--- src/rtl/mem_arb_pkg.sv ---
// Shared definitions for the two-port ideal-memory arbiter.
//   arb_state_e        : arbiter FSM encoding (idle / CPU response / host response)
//   StarveLimitDefault : default max consecutive CPU grants while the host waits
package mem_arb_pkg;

   typedef enum logic [1:0] {
      StIdle     = 2'd0,
      StRespCpu  = 2'd1,
      StRespHost = 2'd2
   } arb_state_e;

   localparam int unsigned StarveLimitDefault = 4;

endpackage

--- src/rtl/mem_arbiter.sv ---
// Arbitrates a CPU port and a host port onto one ideal (combinational-read) memory.
// One transaction outstanding at a time; the CPU has priority unless the host has
// been passed over STARVE_LIMIT times in a row.
// Ports:
//   clk, resetn                     : clock, asynchronous active-low reset
//   cpu_req_*  / cpu_resp_*         : CPU request (valid/ready/wr/addr/wdata/wstrb), response
//   host_req_* / host_resp_*        : host request (no strobe, full-word writes), response
//   mem_addr/wren/rden/wdata/wstrb  : access to ideal memory, issued in the grant cycle
//   mem_rdata                       : combinational read data from ideal memory
module mem_arbiter
   import mem_arb_pkg::*;
#(
   parameter int unsigned ADDR_WIDTH   = 12,
   parameter int unsigned STARVE_LIMIT = StarveLimitDefault
) (
   input  logic                  clk,
   input  logic                  resetn,

   input  logic                  cpu_req_valid,
   output logic                  cpu_req_ready,
   input  logic                  cpu_req_wr,
   input  logic [ADDR_WIDTH-3:0] cpu_req_addr,
   input  logic [31:0]           cpu_req_wdata,
   input  logic [3:0]            cpu_req_wstrb,
   output logic                  cpu_resp_valid,
   input  logic                  cpu_resp_ready,
   output logic [31:0]           cpu_resp_rdata,

   input  logic                  host_req_valid,
   output logic                  host_req_ready,
   input  logic                  host_req_wr,
   input  logic [ADDR_WIDTH-3:0] host_req_addr,
   input  logic [31:0]           host_req_wdata,
   output logic                  host_resp_valid,
   input  logic                  host_resp_ready,
   output logic [31:0]           host_resp_rdata,

   output logic [ADDR_WIDTH-3:0] mem_addr,
   output logic                  mem_wren,
   output logic                  mem_rden,
   output logic [31:0]           mem_wdata,
   output logic [3:0]            mem_wstrb,
   input  logic [31:0]           mem_rdata
);

   localparam int unsigned CntW = $clog2(STARVE_LIMIT + 1);
   localparam logic [CntW-1:0] StarveMax = CntW'(STARVE_LIMIT);

   arb_state_e      state_q, state_d;
   logic [CntW-1:0] starve_q, starve_d;
   logic [31:0]     resp_q, resp_d;

   logic idle, host_sel, cpu_sel, cpu_grant, host_grant, grant, sel_wr;

   always_comb begin
      state_d  = state_q;
      starve_d = starve_q;
      resp_d   = resp_q;

      idle = (state_q == StIdle);
      // Host wins when it is the only requester, or when it has been starved.
      host_sel = host_req_valid && (!cpu_req_valid || (starve_q == StarveMax));
      cpu_sel  = cpu_req_valid && !host_sel;

      // Gate with resetn so nothing is accepted while reset is held.
      cpu_req_ready  = resetn && idle && cpu_sel;
      host_req_ready = resetn && idle && host_sel;
      cpu_grant      = cpu_req_valid && cpu_req_ready;
      host_grant     = host_req_valid && host_req_ready;
      grant          = cpu_grant || host_grant;

      if (host_sel) begin
         mem_addr  = host_req_addr;
         mem_wdata = host_req_wdata;
         mem_wstrb = 4'b1111;
         sel_wr    = host_req_wr;
      end else begin
         mem_addr  = cpu_req_addr;
         mem_wdata = cpu_req_wdata;
         mem_wstrb = cpu_req_wstrb;
         sel_wr    = cpu_req_wr;
      end
      mem_wren = grant && sel_wr;
      mem_rden = grant && !sel_wr;

      case (state_q)
         StIdle: begin
            if (grant) begin
               resp_d  = sel_wr ? 32'h0 : mem_rdata;
               state_d = cpu_grant ? StRespCpu : StRespHost;
            end
         end
         StRespCpu:  if (cpu_resp_ready) state_d = StIdle;
         StRespHost: if (host_resp_ready) state_d = StIdle;
         default:    state_d = StIdle;
      endcase

      if (host_grant || !host_req_valid) begin
         starve_d = '0;
      end else if (cpu_grant && (starve_q != StarveMax)) begin
         starve_d = starve_q + 1'b1;
      end
   end

   always_ff @(posedge clk or negedge resetn) begin
      if (!resetn) begin
         state_q  <= StIdle;
         starve_q <= '0;
         resp_q   <= '0;
      end else begin
         state_q  <= state_d;
         starve_q <= starve_d;
         resp_q   <= resp_d;
      end
   end

   assign cpu_resp_valid  = (state_q == StRespCpu);
   assign host_resp_valid = (state_q == StRespHost);
   assign cpu_resp_rdata  = resp_q;
   assign host_resp_rdata = resp_q;

endmodule

--- config.mk ---
export PLATFORM = asap7
export DESIGN_NAME = mem_arbiter
export DESIGN_NICKNAME = d
export VERILOG_FILES = /design/src/rtl/mem_arb_pkg.sv /design/src/rtl/mem_arbiter.sv
export SDC_FILE = /design/constraint.sdc
export NUM_CORES = 1
export LEC_CHECK = 0
export ABC_CLOCK_PERIOD_IN_PS = 250
export BUFFER_PORTS_ARGS = -buffer_cell BUFx4_ASAP7_75t_R
export CAP_MARGIN = 5
export CORE_MARGIN = 1
export CORE_UTILIZATION = 35
export CORNER = BC
export DETAILED_ROUTE_END_ITERATION = 12
export MAX_ROUTING_LAYER = M5
export PLACE_DENSITY = 0.74
export REMOVE_ABC_BUFFERS = 1
export SYNTH_ARGS = -nofsm -noshare
export SYNTH_HDL_FRONTEND = slang
export SYNTH_SLANG_ARGS = --single-unit
--- constraint.sdc ---
# times in ps, capacitances in fF
create_clock -name clk -period 250 [get_ports clk]
set_input_delay 12.5 -clock clk [delete_from_list [all_inputs] [get_ports clk]]
set_output_delay 12.5 -clock clk [all_outputs]
set_load 0.5 [all_outputs]
==> impl_metrics.toml, run 1 <==
[clocking]
post_cts_hold_buffer_count = 32
worst_setup_hold_path_clk_slew_ps = 17
clock_root_cell = "BUFx4_ASAP7_75t_R"
clk_sink_count = 37
clock_latency_ps = 41
cts-htree-levels = 2
tritoncts = "built"
post-cts-setup-buffer-count = 0
cts_max_path_buffers = 2
cts-buffers-inserted = 5
post_cts_gate_resize_count = 0

[detailed_routing]
num_vias = 4853
antenna_violating_nets_post_route = 0
drt-total-wl_um = 1522
drt_drc_violations_left = 0
routed_wire_length_per_instance_um = 2.144
m4RoutedLength_um = 247
routed_vias_inst = 6.835
drt_iter0_markers = 150
m3_wirelength_um = 688
detail_route.first_pass.iterations = 4
drt-m2-wl_um = 527

[setup_path]
cpMaxStageDelayCell = "DFFASRHQNx1_ASAP7_75t_R"
crit_buf_inv = 3
path_max_fanout = 52
critPathLaunchType = "flip-flop"
crit_path_end_kind = "output port"
critical_path.max_stage_delay_ps = 50
worst-setup-path-type = "reg2out"
crit_family = "buffers and inverters"
worstPathCellList = "INVx1 > AO31x2 > BUFx6f > AND3x1 > AO21x1 > BUFx4"
cp_data_required_time_ps = 238
worstPathArrival_ps = 229

[synthesis]
synth_cells = 368
yosys.area_share.xor_xnor = 0
synth_seq_area_share = 0.3217
total_number_of_yosys_warnings = 1
synth-async-reset-ratio = 1.000
synth_area_leaders = "DFFASRHQNx1_ASAP7_75t_R, AND3x1_ASAP7_75t_R, BUFx2_ASAP7_75t_R"
synth_cell_type_count = 27
library_cell_occupying_the_most_area_in_the_post_synthesis_netlist = "DFFASRHQNx1_ASAP7_75t_R"
post_synth_and_or_nand_nor_area_fraction = 0.2726
synth.ff_latch_count = 37
main_combinational_cell_family_by_area_after_synthesis = "simple AND/OR/NAND/NOR gates"
synth-adder-area-share = 0
synth_compound_area_frac = 0.2371
post_synth.cell_area_avg_um2 = 0.1185
combined_area_of_all_synthesized_cells_um2 = 43.59
synth_ff_type = "DFFASRHQNx1_ASAP7_75t_R"
synth_top_area_share = 0.3217

[power]
power_switching_share = 0.2931
power_report.internal_total_uw = 614.2
design_power_total_uw = 869.0
seq_power_share = 0.260
clock_power_share = 0.214
peakVddDrop_uv = 6622
total_switching_power_uw = 254.7
power.leakage_nw = 40.00
power.density_nw_per_um2 = 12120
power.share.combinational = 0.526

[sta]
grt_setup_unrepaired = "false"
fraction_of_the_cycle_the_final_worst_path_needs = 0.9673
final-max-slew-violation-count = 0
max_clock_freq_mhz = 4135
slew_headroom = 0.6590
min_period_ps = 241.8
clock_skew_ps = 2.360
timing_worst_slew_pin_value_ps = 109.1
hold_viol = 0
final-setup-viol-count = 0
fin_ws_ps = 8.183
timing.hold.ws_ps = 0.3360

[final_layout]
fillerInstances = 645
post_layout_net_count = 755
syn_to_final_growth_pct = 64.45
final_layout_size_suffix_gt1_frac = 0.4936
antenna_cells_inserted = 0

[global_routing]
number_of_global_route_vias_before_repair = 4689
track_usage = 0.1364
grt_pass1_wl_um = 2362
total_overflow_reported_by_the_global_router = 0
grt_start_max_net_pins = 53

[worst_hold_path]
hold_path_class = "in2reg"

[die]
die_footprint_um2 = 173.2
floorplan.io_pins = 244
floorplan.initialDensity = 0.3540
die_span_x_um = 13.16
floorplan.rows = 41
chipHeight_um = 13.16
core-area_um2 = 123.1

[place]
place_hpwl_um = 1158
detailedPlace.worstSlack_ps = 63.59
gp_congestion = 0.6936
io_buffer_count = 243

[outcome]
status = "completed"

[run]
timing.max_cap.violations = 0
==> area by class of cell <==
type	count	area (um2)	share of cell area
multi-input combinational	215	22.22	0.3099
tie	37	1.618	0.02257
tap	82	2.391	0.03335
inverter	42	1.852	0.02583
clock buffer	8	1.094	0.01525
sequential	37	14.03	0.1956
timing repair buffer	289	28.49	0.3974
==> cells in the mapped netlist (2+ instances only) <==
cell type / instances
AO21x1_ASAP7_75t_R: 53
AND4x1_ASAP7_75t_R: 2
BUFx3_ASAP7_75t_R: 6
INVx1_ASAP7_75t_R: 41
AND5x1_ASAP7_75t_R: 32
AO221x1_ASAP7_75t_R: 31
DFFASRHQNx1_ASAP7_75t_R: 37
AO32x1_ASAP7_75t_R: 2
BUFx2_ASAP7_75t_R: 66
AND2x2_ASAP7_75t_R: 5
AND3x1_ASAP7_75t_R: 77
==> cells in the final DEF (no fill, tap or decap), types with 2 or more instances in the layout <==
cell type | netlist | routed
BUFx4_ASAP7_75t_R | 0 | 248
AND3x1_ASAP7_75t_R | 77 | 77
AO21x1_ASAP7_75t_R | 53 | 53
INVx1_ASAP7_75t_R | 41 | 41
DFFASRHQNx1_ASAP7_75t_R | 37 | 37
TIEHIx1_ASAP7_75t_R | 1 | 37
BUFx2_ASAP7_75t_R | 66 | 35
AND5x1_ASAP7_75t_R | 32 | 32
AO221x1_ASAP7_75t_R | 31 | 31
BUFx3_ASAP7_75t_R | 6 | 8
AND2x2_ASAP7_75t_R | 5 | 5
BUFx6f_ASAP7_75t_R | 0 | 3
AND4x1_ASAP7_75t_R | 2 | 2
AO32x1_ASAP7_75t_R | 2 | 2
BUFx8_ASAP7_75t_R | 0 | 2
==> power by group through the flow <==
stage	clock network, mW	registers [mW]	logic (mW)
5_1_grt	0.194	0.227	0.478
2_1_floorplan	0	0.229	0.155
4_1_cts	0.188	0.226	0.459
3_5_place_dp	0	0.230	0.446
3_3_place_gp	0	0.230	0.442
6_report	0.186	0.226	0.457
==> per-layer routing <==
metal  GRT usage  vias up  share of wire
M7             -        -              0
M1             -     1813              -
M6             -        0              0
M5       0.02496        0          0.038
M3        0.1972      470           0.45
M2        0.2191     2484           0.35
M4       0.07404       86           0.16
==> worst paths after layout <==
| check | startpoint | end | slack, ps | cells past startpoint |
|---|---|---|---|---|
| min | mem_rdata[15] | cpu_resp_rdata[15] | 0.3 | 3 |
| max | starve_q[2] | mem_wdata[3] | 8 | 6 |
| max in group asynchronous | resetn | cpu_resp_rdata[16] | 206 | 4 |
| max reg2reg | starve_q[2] | cpu_resp_rdata[26] | 50 | 5 |
| min in group asynchronous | resetn | state_q[0] | 6 | 4 |
| min reg2reg | cpu_resp_rdata[11] | cpu_resp_rdata[11] | 53 | 2 |
==> flip-flops by register name, indices dropped and copies added, names as in the netlist <==
name            cells
state_q             2
starve_q            3
cpu_resp_rdata     32
==> kinds of logic (layout without fill, tap and decap cells) <==
logic type,count (synthesis),in the layout
AOI/OAI and AO/OA,92,92
buffers and inverters,115,339
DFF,37,37
other,1,37
and+or+nand+nor,123,123
==> through the flow <==
stage | TNS, ps | util | instances | instance area, um2
after floorplan | -2474 | - | 331 | 39.72
after global placement | 0 | 0.5526 | 667 | 68.04
after detailed placement | 0 | 0.5526 | 667 | 68.04
after CTS | 0 | 0.5804 | 707 | 71.47
after global routing | 0 | 0.5822 | 710 | 71.69
final | 0 | 0.5822 | 710 | 71.69
==> worst reg2reg max path, stage by stage (launching register included) <==
cell                     delay (ps)
DFFASRHQNx1_ASAP7_75t_R          50
INVx1_ASAP7_75t_R                17
AO31x2_ASAP7_75t_R               23
BUFx6f_ASAP7_75t_R               25
AND5x1_ASAP7_75t_R               55
AO221x1_ASAP7_75t_R              17
(Power assumes the default switching activity.)
==> inputs of run 2 (changes only) <==
Settings changed: ABC_CLOCK_PERIOD_IN_PS 250 to 270, CORE_MARGIN 1 to default, SLEW_MARGIN from default to 10.
Clock period 250 ps to 270 ps, I/O delays scaled along.
==> impl_metrics.toml, run 2 (synthesis results as in run 1) <==
[setup_path]
crit_path_end_kind = "output port"
path_max_fanout = 81
cp_data_required_time_ps = 257
critPathLaunchType = "flip-flop"
worst-setup-path-type = "reg2out"
worstPathArrival_ps = 251

[clocking]
clock_latency_ps = 42
post_cts_gate_resize_count = 0
post-cts-setup-buffer-count = 0
cts-buffers-inserted = 5
cts-htree-levels = 2
clock_root_cell = "BUFx4_ASAP7_75t_R"
tritoncts = "built"
clk_sink_count = 37
worst_setup_hold_path_clk_slew_ps = 19
cts_max_path_buffers = 2

[global_routing]
total_overflow_reported_by_the_global_router = 0
number_of_global_route_vias_before_repair = 4589
grt_pass1_wl_um = 2300
grt_start_max_net_pins = 82
track_usage = 0.1322

[sta]
totalNegativeSetupSlack_ps = 0
clock_skew_ps = 2.623
timing.hold.ws_ps = -0.02678
final-max-slew-violation-count = 0
min_period_ps = 265.0
fraction_of_the_cycle_the_final_worst_path_needs = 0.9813
timing_worst_slew_pin_value_ps = 161.4
max_clock_freq_mhz = 3774
grt_setup_unrepaired = "false"
hold_viol = 1
final-setup-viol-count = 0
slew_headroom = 0.4958

[die]
die_footprint_um2 = 173.2
floorplan.rows = 41
core-area_um2 = 123.1
die_span_x_um = 13.16
floorplan.initialDensity = 0.3540
chipHeight_um = 13.16
floorplan.io_pins = 244

[power]
power.share.combinational = 0.547
total_switching_power_uw = 238.5
power.leakage_nw = 39.41
power_switching_share = 0.3104
power.density_nw_per_um2 = 10820
peakVddDrop_uv = 5848
clock_power_share = 0.181
power_report.internal_total_uw = 529.8
seq_power_share = 0.272

[detailed_routing]
drt_iter0_markers = 122
m3_wirelength_um = 687
topRoutingLayerUsed = "M5"
detail_route.first_pass.iterations = 4
num_vias = 4764
m4RoutedLength_um = 246
routed_wire_length_per_instance_um = 2.119
drt-total-wl_um = 1496
routed_vias_inst = 6.748
drt_drc_violations_left = 0
drt-m2-wl_um = 511
antenna_violating_nets_post_route = 0

[final_layout]
syn_to_final_growth_pct = 62.91
finalInstanceArea_um2 = 71.02
final_layout_size_suffix_gt1_frac = 0.4904
largest_reg_flops = 32
antenna_cells_inserted = 0
post_layout_nonfiller_instances = 706
fillerInstances = 663
post_layout_net_count = 751
final_common_cell = "BUFx4_ASAP7_75t_R"
mostFrequentLayoutCells = "BUFx4_ASAP7_75t_R, AND3x1_ASAP7_75t_R, AO21x1_ASAP7_75t_R, INVx1_ASAP7_75t_R"
finish.utilization = 0.5767

[outcome]
status = "complete, but fails checks"
violations = "hold timing"

[place]
place_area_um2 = 67.84
numPlacedInstances = 666
place_hpwl_um = 1160
gp_congestion = 0.6745
io_buffer_count = 243

[worst_hold_path]
hold_path_class = "in2reg"

[run]
timing.max_cap.violations = 0
==> run 2: changes by cell type in the layout (fill, tap and decap cells not counted), sizes merged <==
cell,change
BUF,-6
INV,+2
==> run 2: what timing repair did <==
action	in CTS	in global routing
endpoints found under the setup margin	0	0
hold endpoints to repair	25	12
hold buffers	26	6
==> run 2: path summary, 6_finish.rpt <==
path,cells after the start,endpoint,start,slack (ps)
hold reg to reg,2,cpu_resp_rdata[4],cpu_resp_rdata[4],53
setup / recovery,6,mem_wdata[17],starve_q[2],5
max in group asynchronous,3,cpu_resp_rdata[30],resetn,236
setup reg to reg,5,cpu_resp_rdata[13],starve_q[2],60
hold / removal,3,cpu_resp_rdata[6],mem_rdata[6],-0.03
min in group asynchronous,3,cpu_resp_rdata[31],resetn,8
==> run 2: layer usage <==
metal | vias to the layer above | GRT usage
M4 | 86 | 0.06700
M6 | 0 | -
M5 | 0 | 0.02473
M3 | 460 | 0.1952
M7 | - | -
M2 | 2413 | 0.2118
M1 | 1805 | -
==> run 2: cell type report <==
| class | count | area [um2] | area share |
|---|---|---|---|
| well taps | 82 | 2.391 | 0.03367 |
| multi-input cells | 215 | 22.22 | 0.3129 |
| repair buffers | 285 | 28.07 | 0.3952 |
| inverters | 42 | 1.852 | 0.02607 |
| tie cells | 37 | 1.618 | 0.02279 |
| clock inverters | 2 | 0.1604 | 0.002258 |
| flip-flops and latches | 37 | 14.03 | 0.1975 |
| clock buffers | 6 | 0.6853 | 0.009649 |
==> run 2: critical path, stage by stage, from the launching register on <==
cell,delay [ps]
DFFASRHQNx1_ASAP7_75t_R,49
INVx1_ASAP7_75t_R,15
AO31x2_ASAP7_75t_R,21
BUFx6f_ASAP7_75t_R,25
AND3x1_ASAP7_75t_R,29
AO21x1_ASAP7_75t_R,16
BUFx4_ASAP7_75t_R,18
==> run 2: power by group through the flow <==
stage,clock network [mW],registers (mW),logic (mW)
after CTS,0.141,0.209,0.421
final,0.139,0.209,0.421
after floorplan,0,0.212,0.143
after global routing,0.146,0.211,0.439
after global placement,0,0.213,0.407
after detailed placement,0,0.213,0.411
==> run 2: through the flow <==
stage	setup WS (ps)	power, mW
6_report	5.046	0.7683
5_1_grt	4.207	0.7954
3_5_place_dp	72.47	0.6244
3_3_place_gp	74.32	0.6203
2_1_floorplan	-20.21	0.3552
4_1_cts	24.81	0.7711
==> inputs of run 3 (changes only) <==
Settings changed: BUFFER_PORTS_ARGS -buffer_cell BUFx4_ASAP7_75t_R to default, DONT_BUFFER_PORTS from default to 1, PLACE_DENSITY 0.74 to 0.56.
==> impl_metrics.toml, run 3 (synthesis results as in run 1) <==
[outcome]
status = "completed"

[place]
io_buffer_count = 0
numPlacedInstances = 418
place_hpwl_um = 905.6
gp_congestion = 0.6486

[clocking]
cts-htree-levels = 2
cts_max_path_buffers = 2
post_cts_gate_resize_count = 0
clock_latency_ps = 42
cts-buffers-inserted = 5
worst_setup_hold_path_clk_slew_ps = 18
post_cts_hold_buffer_count = 102
clock_root_cell = "BUFx4_ASAP7_75t_R"
tritoncts = "built"
post-cts-setup-buffer-count = 0
clk_sink_count = 37

[setup_path]
critical_path.startpoint = "starve_q[2]"
timing.reg2reg.worst_path_depth = 6
crit_path_end_kind = "output port"
worstPathCellList = "INVx1 > AO31x2 > BUFx6f > AND3x1 > AO21x1"
worstPathArrival_ps = 245
cp_data_required_time_ps = 257
path_max_fanout = 81
cpMaxStageDelayCell = "DFFASRHQNx1_ASAP7_75t_R"
critical_path.max_stage_delay_ps = 49
worstReg2RegStart = "starve_q[2]"
worst-setup-path-type = "reg2out"
critPathLaunchType = "flip-flop"

[detailed_routing]
drt_drc_violations_left = 0
drt_iter0_markers = 114
m3_wirelength_um = 624
drt-total-wl_um = 1345
routed_wire_length_per_instance_um = 2.528
m4RoutedLength_um = 180
routed_vias_inst = 7.579
num_vias = 4032
antenna_violating_nets_post_route = 0
detail_route.first_pass.iterations = 4
drt-m2-wl_um = 476

[sta]
totalNegativeSetupSlack_ps = 0
final-max-slew-violation-count = 0
max_clock_freq_mhz = 3873
timing_worst_slew_pin_value_ps = 159.4
grt_setup_unrepaired = "false"
fraction_of_the_cycle_the_final_worst_path_needs = 0.9564
slew_headroom = 0.5018
final-setup-viol-count = 0
hold_viol = 0
min_period_ps = 258.2
clock_skew_ps = 2.688

[power]
power.density_nw_per_um2 = 11480
power.leakage_nw = 24.64
peakVddDrop_uv = 5659
design_power_total_uw = 589.6

[die]
chipHeight_um = 13.16
floorplan.rows = 41
die_footprint_um2 = 173.2
floorplan.io_pins = 244
floorplan.initialDensity = 0.3540
die_span_x_um = 13.16
core-area_um2 = 123.1

[final_layout]
syn_to_final_growth_pct = 17.76
final_layout_size_suffix_gt1_frac = 0.2933
antenna_cells_inserted = 0
mostFrequentLayoutCells = "BUFx2_ASAP7_75t_R, AND3x1_ASAP7_75t_R, AO21x1_ASAP7_75t_R, INVx1_ASAP7_75t_R"
post_layout_net_count = 577
largest_reg_flops = 32
final_common_cell = "BUFx2_ASAP7_75t_R"
post_layout_nonfiller_instances = 532
fillerInstances = 674

[run]
timing.max_cap.violations = 0

[global_routing]
number_of_global_route_vias_before_repair = 3898
grt_start_max_net_pins = 82
track_usage = 0.1182
total_overflow_reported_by_the_global_router = 0
grt_pass1_wl_um = 1993

[worst_hold_path]
holdPathStages = 3
hold_path.startpoint = "mem_rdata[24]"
hold_path_class = "in2reg"
run 3: stage by stage:
step	setup slack [ps]	hold WS, ps	area, um2	utilization
finish	11.77	3.382	51.34	0.4169
global route	12.31	1.373	51.34	0.4169
CTS	31.56	-16.66	51.04	0.4145
detailed placement	76.59	-2.563	42.72	0.3469
global placement	77.27	-2.543	42.72	0.3469
floorplan	-20.21	-3.404	39.72	-
run 3: final timing paths:
check | endpoint | slack [ps]
max | mem_addr[7] | 12
min | cpu_resp_rdata[24] | 3
max reg2reg | cpu_resp_rdata[23] | 46
min reg2reg | cpu_resp_rdata[24] | 56
max in group asynchronous | cpu_resp_rdata[25] | 235
min in group asynchronous | cpu_resp_rdata[9] | 6
run 3: critical path, delay by kind of cell, from the launching register on:
kind | cells | cell delay, ps
AO/OA/AOI/OAI | 2 | 39
AND/OR/NAND/NOR | 1 | 32
flip-flops | 1 | 49
buffers and inverters | 2 | 38
run 3: report_power, final:
group	internal (mW)	total (mW)	switching, mW	leakage (nW)
clock	0.0731	0.147	0.0740	0.707
sequential	0.197	0.209	0.0125	3.95
combinational	0.111	0.233	0.122	20.0
run 3: final cells by class:
type	instances	area, um2	share of cell area
well taps	82	2.391	0.04658
clock inverters	2	0.1458	0.002840
repair buffers	111	8.340	0.1625
inverters	42	1.852	0.03607
tie cells	37	1.618	0.03153
flip-flops and latches	37	14.03	0.2732
clock buffers	6	0.7436	0.01448
multi-input cells	215	22.22	0.4328
run 3: metal layers:
layer,track usage,up-vias,share of wire
M4,0.04406,117,0.13
M2,0.1923,2065,0.35
M3,0.1800,393,0.46
M7,-,-,0
M5,0.02732,0,0.048
M6,-,0,0
M1,-,1457,-
